===== config.mk =====
export PLATFORM = ihp-sg13g2
export DESIGN_NAME = ctrl_seq
export DESIGN_NICKNAME = d
export VERILOG_FILES = /design/src/rtl/ctrl_seq.sv
export SDC_FILE = /design/constraint.sdc
export NUM_CORES = 1
export LEC_CHECK = 0
export BUFFER_PORTS_ARGS = -buffer_cell sg13g2_buf_2
export CAP_MARGIN = 20
export CORE_MARGIN = 22
export CORE_UTILIZATION = 40
export DETAILED_ROUTE_END_ITERATION = 16
export PLACE_DENSITY = 0.65
export SLEW_MARGIN = 40
export SYNTH_ARGS = -nofsm -noshare
export SYNTH_HDL_FRONTEND = slang
export SYNTH_SLANG_ARGS = --single-unit

===== constraint.sdc =====
create_clock -name clock -period 1.1 [get_ports clock]
set_input_delay 0.165 -clock clock [delete_from_list [all_inputs] [get_ports clock]]
set_output_delay 0.165 -clock clock [all_outputs]
set_load 0.02 [all_outputs]

===== src/rtl/ctrl_seq.sv =====
// ============================================================================
// Module      : ctrl_seq
// Description : Multicycle-core control sequencer with request handshakes,
//               error traps, per-state watchdog and stale-response dropping.
// Revision    : 1.0 - initial release
// ============================================================================
`default_nettype none

module ctrl_seq #(
    parameter int TIMEOUT_CYCLES = 256,
    parameter int STALE_MAX      = 3,
    parameter int EXEC_EN        = 1
) (
    input  logic       clock,
    input  logic       reset_n,
    input  logic       ifu_reqReady,
    input  logic       ifu_respValid,
    input  logic       ifu_respErr,
    input  logic       lsu_reqReady,
    input  logic       lsu_respValid,
    input  logic       lsu_respErr,
    input  logic       is_load,
    input  logic       is_store,
    input  logic       is_multi,
    input  logic       exec_done,
    input  logic       trap_clear,
    output logic       ifu_reqValid,
    output logic       lsu_reqValid,
    output logic       lsu_wen,
    output logic       pc_wen,
    output logic       reg_wen,
    output logic       exec_start,
    output logic       trap,
    output logic [1:0] trap_cause
);

    localparam logic [2:0] c_ST_START = 3'd0;
    localparam logic [2:0] c_ST_FETCH = 3'd1;
    localparam logic [2:0] c_ST_MEM   = 3'd2;
    localparam logic [2:0] c_ST_EXEC  = 3'd3;
    localparam logic [2:0] c_ST_TRAP  = 3'd4;

    localparam logic [1:0] c_CAUSE_NONE = 2'd0;
    localparam logic [1:0] c_CAUSE_IFU  = 2'd1;
    localparam logic [1:0] c_CAUSE_LSU  = 2'd2;
    localparam logic [1:0] c_CAUSE_TMO  = 2'd3;

    localparam bit c_WDT_ON  = (TIMEOUT_CYCLES > 0);
    localparam bit c_EXEC_ON = (EXEC_EN != 0);
    localparam int c_WDT_W   = (TIMEOUT_CYCLES > 1) ? $clog2(TIMEOUT_CYCLES) : 1;
    localparam int c_STL_W   = (STALE_MAX > 0) ? $clog2(STALE_MAX + 1) : 1;
    localparam int c_WDT_LAST_I = (TIMEOUT_CYCLES > 0) ? (TIMEOUT_CYCLES - 1) : 0;
    localparam logic [c_WDT_W-1:0] c_WDT_LAST = c_WDT_W'(c_WDT_LAST_I);
    localparam logic [c_STL_W-1:0] c_STL_MAX  = c_STL_W'(STALE_MAX);

    logic [2:0]         r_state;
    logic [1:0]         r_cause;
    logic               r_ifu_acc;
    logic               r_lsu_acc;
    logic               r_is_load;
    logic               r_is_store;
    logic [c_WDT_W-1:0] r_wdt;
    logic [c_STL_W-1:0] r_ifu_stale;
    logic [c_STL_W-1:0] r_lsu_stale;

    logic       w_in_fetch;
    logic       w_in_mem;
    logic       w_in_exec;
    logic       w_waiting;
    logic       w_ifu_req;
    logic       w_lsu_req;
    logic       w_ifu_accept;
    logic       w_lsu_accept;
    logic       w_ifu_drop;
    logic       w_lsu_drop;
    logic       w_ifu_resp;
    logic       w_lsu_resp;
    logic       w_exec_fin;
    logic       w_complete;
    logic       w_timeout;
    logic       w_ifu_inc;
    logic       w_lsu_inc;
    logic       w_trans;
    logic [2:0] w_next;
    logic [1:0] w_cause_nxt;
    logic       w_pc_wen;
    logic       w_reg_wen;
    logic       w_exec_start;

    assign w_in_fetch = (r_state == c_ST_FETCH);
    assign w_in_mem   = (r_state == c_ST_MEM);
    assign w_in_exec  = (r_state == c_ST_EXEC);
    assign w_waiting  = w_in_fetch | w_in_mem | w_in_exec;

    assign w_ifu_req    = w_in_fetch & ~r_ifu_acc;
    assign w_lsu_req    = w_in_mem & ~r_lsu_acc;
    assign w_ifu_accept = w_ifu_req & ifu_reqReady;
    assign w_lsu_accept = w_lsu_req & lsu_reqReady;

    // Responses owed to an abandoned request are swallowed before anything else sees them.
    assign w_ifu_drop = ifu_respValid & (r_ifu_stale != '0);
    assign w_lsu_drop = lsu_respValid & (r_lsu_stale != '0);
    assign w_ifu_resp = w_in_fetch & r_ifu_acc & (r_ifu_stale == '0) & ifu_respValid;
    assign w_lsu_resp = w_in_mem & r_lsu_acc & (r_lsu_stale == '0) & lsu_respValid;
    assign w_exec_fin = w_in_exec & exec_done;

    assign w_complete = w_ifu_resp | w_lsu_resp | w_exec_fin;
    assign w_timeout  = c_WDT_ON & w_waiting & (r_wdt == c_WDT_LAST) & ~w_complete;

    assign w_ifu_inc = w_timeout & w_in_fetch & (r_ifu_acc | w_ifu_accept);
    assign w_lsu_inc = w_timeout & w_in_mem & (r_lsu_acc | w_lsu_accept);

    always_comb begin
        w_next       = r_state;
        w_cause_nxt  = r_cause;
        w_pc_wen     = 1'b0;
        w_reg_wen    = 1'b0;
        w_exec_start = 1'b0;
        case (r_state)
            c_ST_START: begin
                w_next = c_ST_FETCH;
            end
            c_ST_FETCH: begin
                if (w_ifu_resp) begin
                    if (ifu_respErr) begin
                        w_next      = c_ST_TRAP;
                        w_cause_nxt = c_CAUSE_IFU;
                    end else begin
                        w_pc_wen = 1'b1;
                        if (is_load | is_store) begin
                            w_next = c_ST_MEM;
                        end else if (is_multi & c_EXEC_ON) begin
                            w_next       = c_ST_EXEC;
                            w_exec_start = 1'b1;
                        end else begin
                            w_reg_wen = 1'b1;
                        end
                    end
                end else if (w_timeout) begin
                    w_next      = c_ST_TRAP;
                    w_cause_nxt = c_CAUSE_TMO;
                end
            end
            c_ST_MEM: begin
                if (w_lsu_resp) begin
                    if (lsu_respErr) begin
                        w_next      = c_ST_TRAP;
                        w_cause_nxt = c_CAUSE_LSU;
                    end else begin
                        w_reg_wen = r_is_load;
                        w_next    = c_ST_FETCH;
                    end
                end else if (w_timeout) begin
                    w_next      = c_ST_TRAP;
                    w_cause_nxt = c_CAUSE_TMO;
                end
            end
            c_ST_EXEC: begin
                if (w_exec_fin) begin
                    w_reg_wen = 1'b1;
                    w_next    = c_ST_FETCH;
                end else if (w_timeout) begin
                    w_next      = c_ST_TRAP;
                    w_cause_nxt = c_CAUSE_TMO;
                end
            end
            c_ST_TRAP: begin
                if (trap_clear) begin
                    w_next      = c_ST_FETCH;
                    w_cause_nxt = c_CAUSE_NONE;
                end
            end
            default: begin
                w_next      = c_ST_START;
                w_cause_nxt = c_CAUSE_NONE;
            end
        endcase
    end

    // A completed fetch always restarts the fetch state, even when it loops back to itself.
    assign w_trans = (w_next != r_state) | w_ifu_resp;

    always_ff @(posedge clock) begin
        if (!reset_n) begin
            r_state     <= c_ST_START;
            r_cause     <= c_CAUSE_NONE;
            r_ifu_acc   <= 1'b0;
            r_lsu_acc   <= 1'b0;
            r_is_load   <= 1'b0;
            r_is_store  <= 1'b0;
            r_wdt       <= '0;
            r_ifu_stale <= '0;
            r_lsu_stale <= '0;
        end else begin
            r_state <= w_next;
            r_cause <= w_cause_nxt;

            if (w_trans || !w_waiting) begin
                r_wdt <= '0;
            end else begin
                r_wdt <= r_wdt + 1'b1;
            end

            if (w_trans) begin
                r_ifu_acc <= 1'b0;
                r_lsu_acc <= 1'b0;
            end else begin
                if (w_ifu_accept) r_ifu_acc <= 1'b1;
                if (w_lsu_accept) r_lsu_acc <= 1'b1;
            end

            if (w_ifu_resp && !ifu_respErr) begin
                r_is_store <= is_store;
                r_is_load  <= is_load & ~is_store;
            end

            if (w_ifu_inc && !w_ifu_drop) begin
                if (r_ifu_stale != c_STL_MAX) r_ifu_stale <= r_ifu_stale + 1'b1;
            end else if (w_ifu_drop && !w_ifu_inc) begin
                r_ifu_stale <= r_ifu_stale - 1'b1;
            end

            if (w_lsu_inc && !w_lsu_drop) begin
                if (r_lsu_stale != c_STL_MAX) r_lsu_stale <= r_lsu_stale + 1'b1;
            end else if (w_lsu_drop && !w_lsu_inc) begin
                r_lsu_stale <= r_lsu_stale - 1'b1;
            end
        end
    end

    // Outputs are forced low whenever reset is asserted, before the reset edge lands.
    assign ifu_reqValid = reset_n & w_ifu_req;
    assign lsu_reqValid = reset_n & w_lsu_req;
    assign lsu_wen      = reset_n & w_lsu_req & r_is_store;
    assign pc_wen       = reset_n & w_pc_wen;
    assign reg_wen      = reset_n & w_reg_wen;
    assign exec_start   = reset_n & w_exec_start;
    assign trap         = reset_n & (r_state == c_ST_TRAP);
    assign trap_cause   = reset_n ? r_cause : c_CAUSE_NONE;

endmodule

`default_nettype wire

===== ihp-sg13g2_excerpts/config.mk =====
# Some lines of ihp-sg13g2/config.mk
# A value set with ?= is a default, which the design's own settings replace.
export DONT_USE_CELLS += \
sg13g2_lgcp_1 \
sg13g2_sighold \
sg13g2_slgcp_1 \
sg13g2_dfrbp_2
export CORE_MARGIN ?= 17.5
export PLACE_DENSITY ?= 0.65
export MIN_ROUTING_LAYER    ?= Metal2
export MAX_ROUTING_LAYER    ?= Metal5

===== ihp-sg13g2_excerpts/tech.lef =====
# Some lines of ihp-sg13g2/lef/sg13g2_tech.lef
LAYER Metal2
  TYPE ROUTING ;
  DIRECTION VERTICAL ;
  PITCH 0.48 ;
  WIDTH 0.20 ;
END Metal2
LAYER Metal3
  TYPE ROUTING ;
  DIRECTION HORIZONTAL ;
  PITCH 0.42 ;
  WIDTH 0.20 ;
END Metal3
LAYER Metal4
  TYPE ROUTING ;
  DIRECTION VERTICAL ;
  PITCH 0.48 ;
  WIDTH 0.20 ;
END Metal4
LAYER Metal5
  TYPE ROUTING ;
  DIRECTION HORIZONTAL ;
  PITCH 0.42 ;
  WIDTH 0.20 ;
END Metal5
# Some lines of ihp-sg13g2/lef/sg13g2_stdcell.lef
SITE CoreSite
  CLASS CORE ;
  SIZE 0.48 BY 3.78 ;
END CoreSite

===== ihp-sg13g2_excerpts/setRC.tcl =====
# Some lines of ihp-sg13g2/setRC.tcl
# Resistance in kohm and capacitance in pF, per um of wire. Final timing uses extracted values instead.
set_layer_rc -layer Metal2 -resistance 2.53519E-03 -capacitance 1.69121E-04
set_layer_rc -layer Metal3 -resistance 1.54329E-03 -capacitance 1.82832E-04
set_layer_rc -layer Metal4 -resistance 6.31424E-04 -capacitance 1.66454E-04
set_layer_rc -layer Metal5 -resistance 6.84051E-04 -capacitance 8.57431E-05
set_wire_rc -signal -resistance 2.07259E-03 -capacitance 1.73072E-04
set_wire_rc -clock -resistance 2.48603E-03 -capacitance 1.44812E-04

===== ihp-sg13g2_excerpts/cells.lib =====
/* Excerpt of the cell library that the flow read, with its values unchanged. Cells: for some kinds
   of gate, the type with the most instances after synthesis of the first run. It also covers part
   of the worst setup path after synthesis of the first run. Delay tables are given for some arcs of
   that path, cut to the rows and columns near its slews and loads. The other tables are samples,
   cut to their first index points. Everything else is left out. */
/* ihp-sg13g2/lib/sg13g2_stdcell_typ_1p20V_25C.lib */
library (sg13g2_stdcell_typ_1p20V_25C) {
  delay_model : table_lookup;
  capacitive_load_unit (1,pf);
  leakage_power_unit : "1pW";
  time_unit : "1ns";
  voltage_unit : "1V";
  nom_temperature : 25;
  nom_voltage : 1.2;
  operating_conditions (sg13g2_stdcell_typ_1p20V_25C) {
    process : 1;
    temperature : 25;
    voltage : 1.2;
  }
  lu_table_template (TIMING_DELAY_7x7ds1) {
    variable_1 : input_net_transition;
    variable_2 : total_output_net_capacitance;
  }
  power_lut_template (passive_POWER_7x1ds1) {
    variable_1 : input_transition_time;
  }
  cell (sg13g2_and2_1) {
    area : 9.072;
    pin (X) {
      direction : "output";
      function : "(A*B)";
      timing () {
        related_pin : "B";
        timing_sense : positive_unate;
        timing_type : combinational;
        cell_rise (TIMING_DELAY_7x7ds1) {
          index_1 ("0.174, 0.3294, 0.6408");
          index_2 ("0.001, 0.0234");
          values ( \
            "0.12286, 0.19369", \
            "0.153264, 0.226618", \
            "0.194895, 0.275986" \
          );
        }
      }
    }
    pin (A) {
      direction : "input";
      capacitance : 0.00254256;
      rise_capacitance : 0.00254437;
      fall_capacitance : 0.00254074;
    }
    pin (B) {
      direction : "input";
      capacitance : 0.00253612;
      rise_capacitance : 0.0025895;
      fall_capacitance : 0.00248274;
    }
  }
  cell (sg13g2_and3_1) {
    area : 12.7008;
    pin (X) {
      direction : "output";
      function : "(A*B*C)";
      timing () {
        related_pin : "B";
        timing_sense : positive_unate;
        timing_type : combinational;
        cell_rise (TIMING_DELAY_7x7ds1) {
          index_1 ("0.0966, 0.174");
          index_2 ("0.001, 0.0234");
          values ( \
            "0.129781, 0.205969", \
            "0.152556, 0.230409" \
          );
        }
      }
    }
    pin (A) {
      direction : "input";
      capacitance : 0.00253572;
      rise_capacitance : 0.0025286;
      fall_capacitance : 0.00254283;
    }
    pin (B) {
      direction : "input";
      capacitance : 0.00251441;
      rise_capacitance : 0.00255653;
      fall_capacitance : 0.00247229;
    }
    pin (C) {
      direction : "input";
      capacitance : 0.00252248;
      rise_capacitance : 0.00257661;
      fall_capacitance : 0.00246835;
    }
  }
  cell (sg13g2_dfrbpq_1) {
    area : 48.9888;
    cell_leakage_power : 510.516;
    pin (Q) {
      direction : "output";
      function : "IQ";
      timing () {
        related_pin : "CLK";
        timing_sense : non_unate;
        timing_type : rising_edge;
        cell_rise (TIMING_DELAY_7x7ds1) {
          index_1 ("0.0186, 0.0966, 0.174");
          index_2 ("0.001, 0.0234");
          values ( \
            "0.156312, 0.221556", \
            "0.193883, 0.259702", \
            "0.219552, 0.28525" \
          );
        }
      }
    }
    pin (CLK) {
      direction : "input";
      capacitance : 0.00276968;
      rise_capacitance : 0.00296935;
      fall_capacitance : 0.00253673;
      internal_power () {
        rise_power (passive_POWER_7x1ds1) {
          index_1 ("0.0186, 0.0966, 0.174");
          values ( \
            "0.0110468, 0.0106605, 0.0106869" \
          );
        }
      }
    }
    pin (D) {
      direction : "input";
      capacitance : 0.00141962;
      rise_capacitance : 0.00140953;
      fall_capacitance : 0.00142972;
    }
    pin (RESET_B) {
      direction : "input";
      capacitance : 0.00508666;
      rise_capacitance : 0.00509659;
      fall_capacitance : 0.00507838;
    }
    ff (IQ,IQN) {
      clear : "RESET_B'";
      clocked_on : "CLK";
      next_state : "D";
    }
  }
  cell (sg13g2_nand2_1) {
    area : 7.2576;
    cell_leakage_power : 81.2456;
    pin (Y) {
      direction : "output";
      function : "!(A*B)";
      timing () {
        related_pin : "B";
        timing_sense : negative_unate;
        timing_type : combinational;
        cell_fall (TIMING_DELAY_7x7ds1) {
          index_1 ("0.0966, 0.174");
          index_2 ("0.001, 0.0234");
          values ( \
            "0.0596944, 0.16506", \
            "0.0739712, 0.196359" \
          );
        }
      }
    }
    pin (A) {
      direction : "input";
      capacitance : 0.00288593;
      rise_capacitance : 0.00292764;
      fall_capacitance : 0.00284422;
    }
    pin (B) {
      direction : "input";
      capacitance : 0.00297812;
      rise_capacitance : 0.00309603;
      fall_capacitance : 0.0028602;
    }
  }
  cell (sg13g2_nor2_1) {
    area : 7.2576;
    cell_leakage_power : 82.9235;
    pin (Y) {
      direction : "output";
      function : "!(A+B)";
    }
    pin (A) {
      direction : "input";
      capacitance : 0.00304068;
      rise_capacitance : 0.00301218;
      fall_capacitance : 0.00306918;
    }
    pin (B) {
      direction : "input";
      capacitance : 0.00291906;
      rise_capacitance : 0.00299277;
      fall_capacitance : 0.00284534;
    }
  }
  cell (sg13g2_nor2b_2) {
    area : 12.7008;
    pin (Y) {
      direction : "output";
      function : "!(A+!B_N)";
      timing () {
        related_pin : "B_N";
        timing_sense : positive_unate;
        timing_type : combinational;
        cell_rise (TIMING_DELAY_7x7ds1) {
          index_1 ("0.0186, 0.0966");
          index_2 ("0.001, 0.0468");
          values ( \
            "0.0785573, 0.213982", \
            "0.116584, 0.252127" \
          );
        }
      }
    }
    pin (A) {
      direction : "input";
      capacitance : 0.00567165;
      rise_capacitance : 0.00582798;
      fall_capacitance : 0.00551533;
    }
    pin (B_N) {
      direction : "input";
      capacitance : 0.00268047;
      rise_capacitance : 0.00272502;
      fall_capacitance : 0.00263592;
    }
  }
  cell (sg13g2_nor3_2) {
    area : 16.3296;
    pin (Y) {
      direction : "output";
      function : "!(A+B+C)";
      timing () {
        related_pin : "B";
        timing_sense : negative_unate;
        timing_type : combinational;
        cell_rise (TIMING_DELAY_7x7ds1) {
          index_1 ("0.0186, 0.0966, 0.174");
          index_2 ("0.001, 0.0468");
          values ( \
            "0.0646975, 0.269395", \
            "0.0892436, 0.298488", \
            "0.103805, 0.324675" \
          );
        }
      }
    }
    pin (A) {
      direction : "input";
      capacitance : 0.00575969;
      rise_capacitance : 0.00569391;
      fall_capacitance : 0.00582547;
    }
    pin (B) {
      direction : "input";
      capacitance : 0.0057518;
      rise_capacitance : 0.00575015;
      fall_capacitance : 0.00575344;
    }
    pin (C) {
      direction : "input";
      capacitance : 0.00557185;
      rise_capacitance : 0.00574315;
      fall_capacitance : 0.00540054;
    }
  }
}

The excerpt's cells in the synthesized netlist of the first run:

Instances and area
* nor2_1: number 25, area of all instances 181.4 um2
* dfrbpq_1: number 21, area of all instances 1028.8 um2
* nand2_1: number 16, area of all instances 116.1 um2
* and2_1: number 6, area of all instances 54.4 um2
* and3_1: number 3, area of all instances 38.1 um2
* nor3_2: number 1, area of all instances 16.3 um2
* nor2b_2: number 1, area of all instances 12.7 um2
* types not in the excerpt (24): number 103, area of all instances 1041.4 um2
* total: number 176, area of all instances 2489.3 um2

Slew, load and delay along the worst setup path after synthesis of the first run:

No wires, ideal clock.

* path kind: register to output
* clock arrival at the launching flip-flop: 0.0000 ns

Arcs
* dfrbpq_1: timing arc CLK->Q, transitions rise->rise, slew at the input 0.0000 ns, fanout 7, load 0.0180 pF, arc delay 0.1969 ns, arrival at the output 0.1969 ns
* nor2b_2: timing arc B_N->Y, transitions rise->rise, slew at the input 0.0826 ns, fanout 7, load 0.0207 pF, arc delay 0.1681 ns, arrival at the output 0.3650 ns
* nand2_1: timing arc B->Y, transitions rise->fall, slew at the input 0.1100 ns, fanout 3, load 0.0116 pF, arc delay 0.1136 ns, arrival at the output 0.4787 ns
* nor3_2: timing arc B->Y, transitions fall->rise, slew at the input 0.0910 ns, fanout 8, load 0.0217 pF, arc delay 0.1818 ns, arrival at the output 0.6604 ns
* and2_1: timing arc B->X, transitions rise->rise, slew at the input 0.1819 ns, fanout 2, load 0.0226 pF, arc delay 0.1927 ns, arrival at the output 0.8531 ns
* and3_1: timing arc B->X, transitions rise->rise, slew at the input 0.1033 ns, fanout 1, load 0.0200 pF, arc delay 0.1965 ns, arrival at the output 1.0496 ns

* arrival: 1.0496 ns
* data required time: 0.9350 ns
* setup slack: -0.1146 ns

==> flow_summary.json, run 1 <==
{
  "via_per_inst": 5.45,
  "hpwlAfterDp_mm": 4.22,
  "cts_tree": "built",
  "hold_path.class": "input port to flip-flop",
  "num_rows": 20,
  "cts_sinks": 21,
  "wl_metal2_mm": 3.19,
  "power-per-cell-area_nw_per_um2": 424,
  "diodes": 0,
  "grt_pass1_wl_mm": 8.96,
  "antenna_found_initial": 0,
  "place_congestion": 0.495,
  "setup_viol": 23,
  "postRouteAntennaNets": 0,
  "final_max_slew_viol_count": 0,
  "whs_ns": 0.177,
  "synthCells": 176,
  "multi_input_area_um2": 1490,
  "taps": 0,
  "r2r_cells": 8,
  "slowest_stage": "dfrbpq_2",
  "firstDrtPassIters": 4,
  "hold_violations": 0,
  "worst_slack_ns": -0.214,
  "drtIter0Drc": 85,
  "use_metal3_pct": 8.07,
  "maxCapViolations": 0,
  "crit_family": "simple AND/OR/NAND/NOR gates",
  "setup-tns-final_ns": -3.38,
  "area_growth_syn_to_layout_pct": 46.2,
  "path_max_fanout": 4,
  "die_area_um2": 15100,
  "cts.clk_slew.worst_paths_ns": 0.04,
  "irDropWorstVdd_uv": 3480,
  "critPathBufInv": 1,
  "layout.nets": 308,
  "ctsHoldBuffers": 0,
  "power_frac_clock_pct": 22.6,
  "grt-busiest-layer": "Metal2",
  "whs_path_depth": 3,
  "dieWidth_um": 123,
  "dr_wl_metal4_um": 175,
  "post_drt_wl_per_cell_um": 19.4,
  "startpoint_type": "flip-flop",
  "status": "finished, violations left",
  "drc": 0,
  "syn_area_per_cell_um2": 14.1,
  "synth_area_um2": 2490,
  "grt_max_degree": 9,
  "dr_wl_metal3_mm": 2.37,
  "num-fill-cells": 336,
  "clk_latency_ns": 0.19,
  "period_share_pct": 119,
  "p_sw_uw": 258,
  "drive_gt1_share_pct": 25.0,
  "yosys_warnings": 1,
  "seqPwrFrac_pct": 67.6,
  "start_util_pct": 41.8,
  "htree_num_levels": 2,
  "clockBufferDepth": 2,
  "yosysSeqAreaShare_pct": 41.3,
  "crit_chain": "nor2_2 -> nand3_1 -> nor3_2 -> and2_2 -> and3_2 -> buf_8",
  "rsz0062_at_grt": "true",
  "grt_pass1_vias": 1596,
  "core_um2": 5950,
  "cts_root_buf": "buf_4",
  "num_vias": 1613,
  "ys.flop_type": "dfrbpq_1",
  "globalRoute.totalOverflow": 0,
  "crit_required_ns": 0.94,
  "relSlewSlack_pct": 90.9,
  "gr-usage-metal2_pct": 13.2,
  "seqCellArea_um2": 1040,
  "swShare_pct": 16.7,
  "grt_usage_pct": 5.15,
  "fanout_violations": 0,
  "end_kind": "primary output",
  "pwr-share-comb_pct": 9.9,
  "synth-seq-cells": 21,
  "arrival_ns": 1.15,
  "slowest_delay_ns": 0.19,
  "die-height_um": 123,
  "pin_count": 22,
  "fin_crit_ns": 1.31,
  "path_depth": 6,
  "post_synth_num_cell_types": 31,
  "grt.metal4_usage_pct": 0,
  "cts_made_buffers": 5,
  "drt_wl_total_mm": 5.74,
  "skew_ns": 0.00342,
  "p_int_uw": 1280,
  "power.leakage_uw": 0.161,
  "clock.fmax_ghz": 0.761,
  "worst_pin_slew_ns": 0.228,
  "io_buffers": 21,
  "violations": "setup timing",
  "crit_type": "flip-flop to primary output"
}
==> what timing repair did <==
item                                    4_1_cts  5_1_grt
resized for setup                            25       13
endpoints found under the setup margin       26       27
setup buffers                                22        9
pin swaps                                    24       18
==> metrics by stage <==
stage               std cells  util (%)  area, µm²  setup slack, ns  power (µW)
finish                    296      61.2       3640           -0.214        1540
global route              296      61.2       3640           -0.313        1600
CTS                       289      59.5       3540           -0.167        1540
detailed placement        265      53.7       3190           -0.125        1180
global placement          265      53.7       3190          -0.0849        1180
floorplan                 196         -       2640          -0.0591        1120
==> final timing paths <==
check	end	slack [ns]	startpoint
worst max-delay path	exec_start	-0.21	r_ifu_stale[0]
worst min-delay path	r_is_store	0.18	is_store
worst min register to register	r_is_store	0.31	r_is_store
worst max register to register	r_ifu_stale[0]	-0.20	r_state[0]
==> power by group through the flow <==
stage / Combinational (µW) / Clock, µW / Sequential (µW)
finish: 152 / 348 / 1040
CTS: 141 / 363 / 1040
detailed placement: 122 / 0 / 1050
global route: 167 / 394 / 1040
global placement: 123 / 0 / 1050
floorplan: 63.5 / 0 / 1050
==> logic make-up after synthesis <==
family	count (synthesis)	share of synthesized area, %
compound gates	37	15.5
xor+xnor	8	4.66
other cells	1	0.292
buf+inv	11	3.21
simple gates	98	35.0
flops	21	41.3
==> registers in the layout, indices dropped and copies added, names as in the netlist <==
register,count
r_ifu_acc,1
r_lsu_acc,1
r_cause,2
r_wdt,8
r_state,3
r_ifu_stale,2
r_is_load,1
r_is_store,1
r_lsu_stale,2
==> final cells by class <==
| type | instances | area share (%) |
|---|---|---|
| Clock buffer | 5 | 1.99 |
| Sequential cell | 21 | 28.6 |
| Multi-Input combinational cell | 143 | 40.9 |
| Inverter | 5 | 0.847 |
| Clock inverter | 3 | 0.449 |
| Tie cell | 21 | 4.19 |
| Timing Repair Buffer | 98 | 23.1 |
==> layout by cell type, fill, tap and decap left out, drive strengths merged, types with 2 or more instances in the layout <==
cell type,count
nand3b,3
nand2b,7
a22oi,2
nand3,7
o21ai,13
tiehi,21
xnor2,2
inv,8
a221oi,7
and3,3
nor4,2
buf,103
or2,9
nor2,25
nor2b,3
and2,6
nor3,12
a21oi,14
xor2,6
dfrbpq,21
nand2,16
nand4,2
==> synthesized netlist by cell type (2+ instances only) <==
library cell	number	area share, %
nor2_1	25	7.3
dfrbpq_1	21	41
nand2_1	16	4.7
a21oi_1	13	4.7
o21ai_1	13	4.7
nor3_1	11	4.0
or2_1	9	3.3
a221oi_1	7	4.1
nand2b_1	7	2.6
nand3_1	7	2.6
and2_1	6	2.2
xor2_1	6	3.5
inv_1	5	1.1
buf_1	4	1.2
and3_1	3	1.5
nand3b_1	3	1.5
a22oi_1	2	0.87
nand4_1	2	0.87
nor2b_1	2	0.73
nor4_1	2	0.87
xnor2_1	2	1.2
==> worst reg2reg max path: stages (launching register included) <==
cell      delay [ns]
dfrbpq_2        0.20
nor2b_2         0.15
buf_2           0.12
buf_1           0.08
and2_1          0.11
o21ai_1         0.07
nand3b_1        0.18
a221oi_1        0.18
or2_1           0.10
==> per-layer routing <==
layer	share of wire, %	vias up
Metal5	0	-
Metal4	3.0	0
Metal3	41	34
Metal2	56	724
Metal1	-	855
Power figures use the tool's default switching activity.
==> run 2: changes to the inputs <==
Settings changed: CTS_BUF_LIST from default to sg13g2_buf_2.
==> flow_summary.json, run 2 (same netlist as run 1, synthesis figures left out) <==
{
  "cts_tree": "built",
  "reg_top3": "r_wdt: 8 flops, r_state: 3 flops",
  "final_common_cell": "buf_1",
  "die_area_um2": 15100,
  "pwr-share-comb_pct": 10.9,
  "pin_count": 22,
  "skew_ns": 0.00426,
  "area_growth_syn_to_layout_pct": 47.4,
  "crit_required_ns": 0.94,
  "num_vias": 1544,
  "total_power_uw": 1460,
  "io_buffers": 21,
  "mostFrequentLayoutCells": "buf_1 (61), buf_2 (36), tiehi (21), nor2_1 (14), dfrbpq_1 (14)",
  "clock.fmax_ghz": 0.759,
  "grt_pass1_vias": 1618,
  "fin_area_um2": 3670,
  "postRouteAntennaNets": 0,
  "top_register": "r_wdt",
  "worst_slack_ns": -0.217,
  "p_sw_uw": 253,
  "final_max_slew_viol_count": 0,
  "cts_made_buffers": 5,
  "place_congestion": 0.495,
  "fanout_violations": 0,
  "crit_type": "flip-flop to primary output",
  "instances_no_fill": 297,
  "firstDrtPassIters": 4,
  "num_rows": 20,
  "startpoint_type": "flip-flop",
  "globalRoute.totalOverflow": 0,
  "worst_pin_slew_ns": 0.224,
  "timing.rr.end": "r_ifu_stale[0]",
  "p_int_uw": 1210,
  "drive_gt1_share_pct": 26.9,
  "r2r_cells": 7,
  "hold_path.class": "input port to flip-flop",
  "post_drt_wl_per_cell_um": 19.2,
  "violations": "setup timing",
  "rsz0062_at_grt": "true",
  "grt_pass1_wl_mm": 9.21,
  "maxCapViolations": 0,
  "drt_wl_total_mm": 5.69,
  "hpwlAfterDp_mm": 4.22,
  "seqPwrFrac_pct": 70.8,
  "die-height_um": 123,
  "end_kind": "primary output",
  "htree_num_levels": 2,
  "crit_end": "exec_start",
  "drtIter0Drc": 58,
  "cts_root_buf": "buf_2",
  "dp_cells": 265,
  "startpoint": "r_ifu_stale[0]",
  "start_util_pct": 41.8,
  "power-per-cell-area_nw_per_um2": 398,
  "r2r-start": "r_state[0]",
  "clk_latency_ns": 0.20,
  "arrival_ns": 1.15,
  "layout.nets": 309,
  "path_max_fanout": 4,
  "relSlewSlack_pct": 91.1,
  "drc": 0,
  "cts_sinks": 21,
  "diodes": 0,
  "setup_viol": 25,
  "irDropWorstVdd_uv": 2130,
  "taps": 0,
  "dpl-instance-area_um2": 3190,
  "ctsHoldBuffers": 0,
  "cts.clk_slew.worst_paths_ns": 0.06,
  "core_um2": 5950,
  "grt_max_degree": 9,
  "via_per_inst": 5.20,
  "largest_reg_flops": 8,
  "dieWidth_um": 123,
  "hold_violations": 0,
  "swShare_pct": 17.3,
  "period_share_pct": 120,
  "fin_crit_ns": 1.32,
  "power.leakage_uw": 0.160,
  "status": "finished, violations left",
  "grt_usage_pct": 5.31,
  "antenna_found_initial": 0,
  "reg2reg_slack_ns": -0.18,
  "clockBufferDepth": 2,
  "power_frac_clock_pct": 18.2
}
[run 2: metal layers]
layer / GRT usage [%] / wire length [µm] / up-vias
Metal5: 0 / 0 / -
Metal4: 0.338 / 275 / 0
Metal3: 8.12 / 2340 / 40
Metal2: 13.5 / 3080 / 654
Metal1: - / - / 850
[run 2: power groups by stage]
stage	Sequential (µW)	Combinational (µW)	Clock (µW)
after global routing	1030	175	315
after floorplan	1050	63.5	0
after detailed placement	1050	122	0
after global placement	1050	123	0
final	1040	160	266
after CTS	1030	151	281
[run 2: worst min path at each step]
stage                            end  slack, ns       start  cells after the start
after CTS                 r_is_store       0.15    is_store                      3
after detailed placement  r_is_store       0.29  r_is_store                      2
final                     r_is_store       0.17    is_store                      3
after global routing      r_is_store       0.15    is_store                      3
after global placement    r_is_store       0.30  r_is_store                      2
after floorplan             r_wdt[0]       0.25    r_wdt[0]                      1
[run 2: repair_timing]
action                                  CTS  global route
pin swaps                                21            22
setup buffers                            23             8
endpoints found under the hold margin     0             0
endpoints found under the setup margin   26            27
gates resized for setup                  29            17
[run 2: final cells by class]
type                            instances  area (µm²)
Fill cell                             340        2280
Multi-Input combinational cell        143        1490
Sequential cell                        21        1040
Timing Repair Buffer                   99         893
Tie cell                               21         152
Clock buffer                            5        45.4
Inverter                                5        27.2
Clock inverter                          3        16.3
[run 2: critical path, cell delays in order (launching register included)]
cell      delay, ns
dfrbpq_2       0.20
nor2_2         0.06
nand3_1        0.13
nor3_2         0.18
and2_2         0.15
and3_2         0.14
buf_8          0.08
[run 2: through the flow]
stage / TNS [ns] / hold WS, ns / setup slack [ns] / utilization, %
after floorplan: -0.402 / 0.253 / -0.0591 / -
after global placement: -1.08 / 0.297 / -0.0849 / 53.7
after detailed placement: -1.59 / 0.294 / -0.125 / 53.7
after CTS: -2.97 / 0.152 / -0.189 / 60.0
after global routing: -6.06 / 0.147 / -0.303 / 61.6
final: -3.56 / 0.166 / -0.217 / 61.6
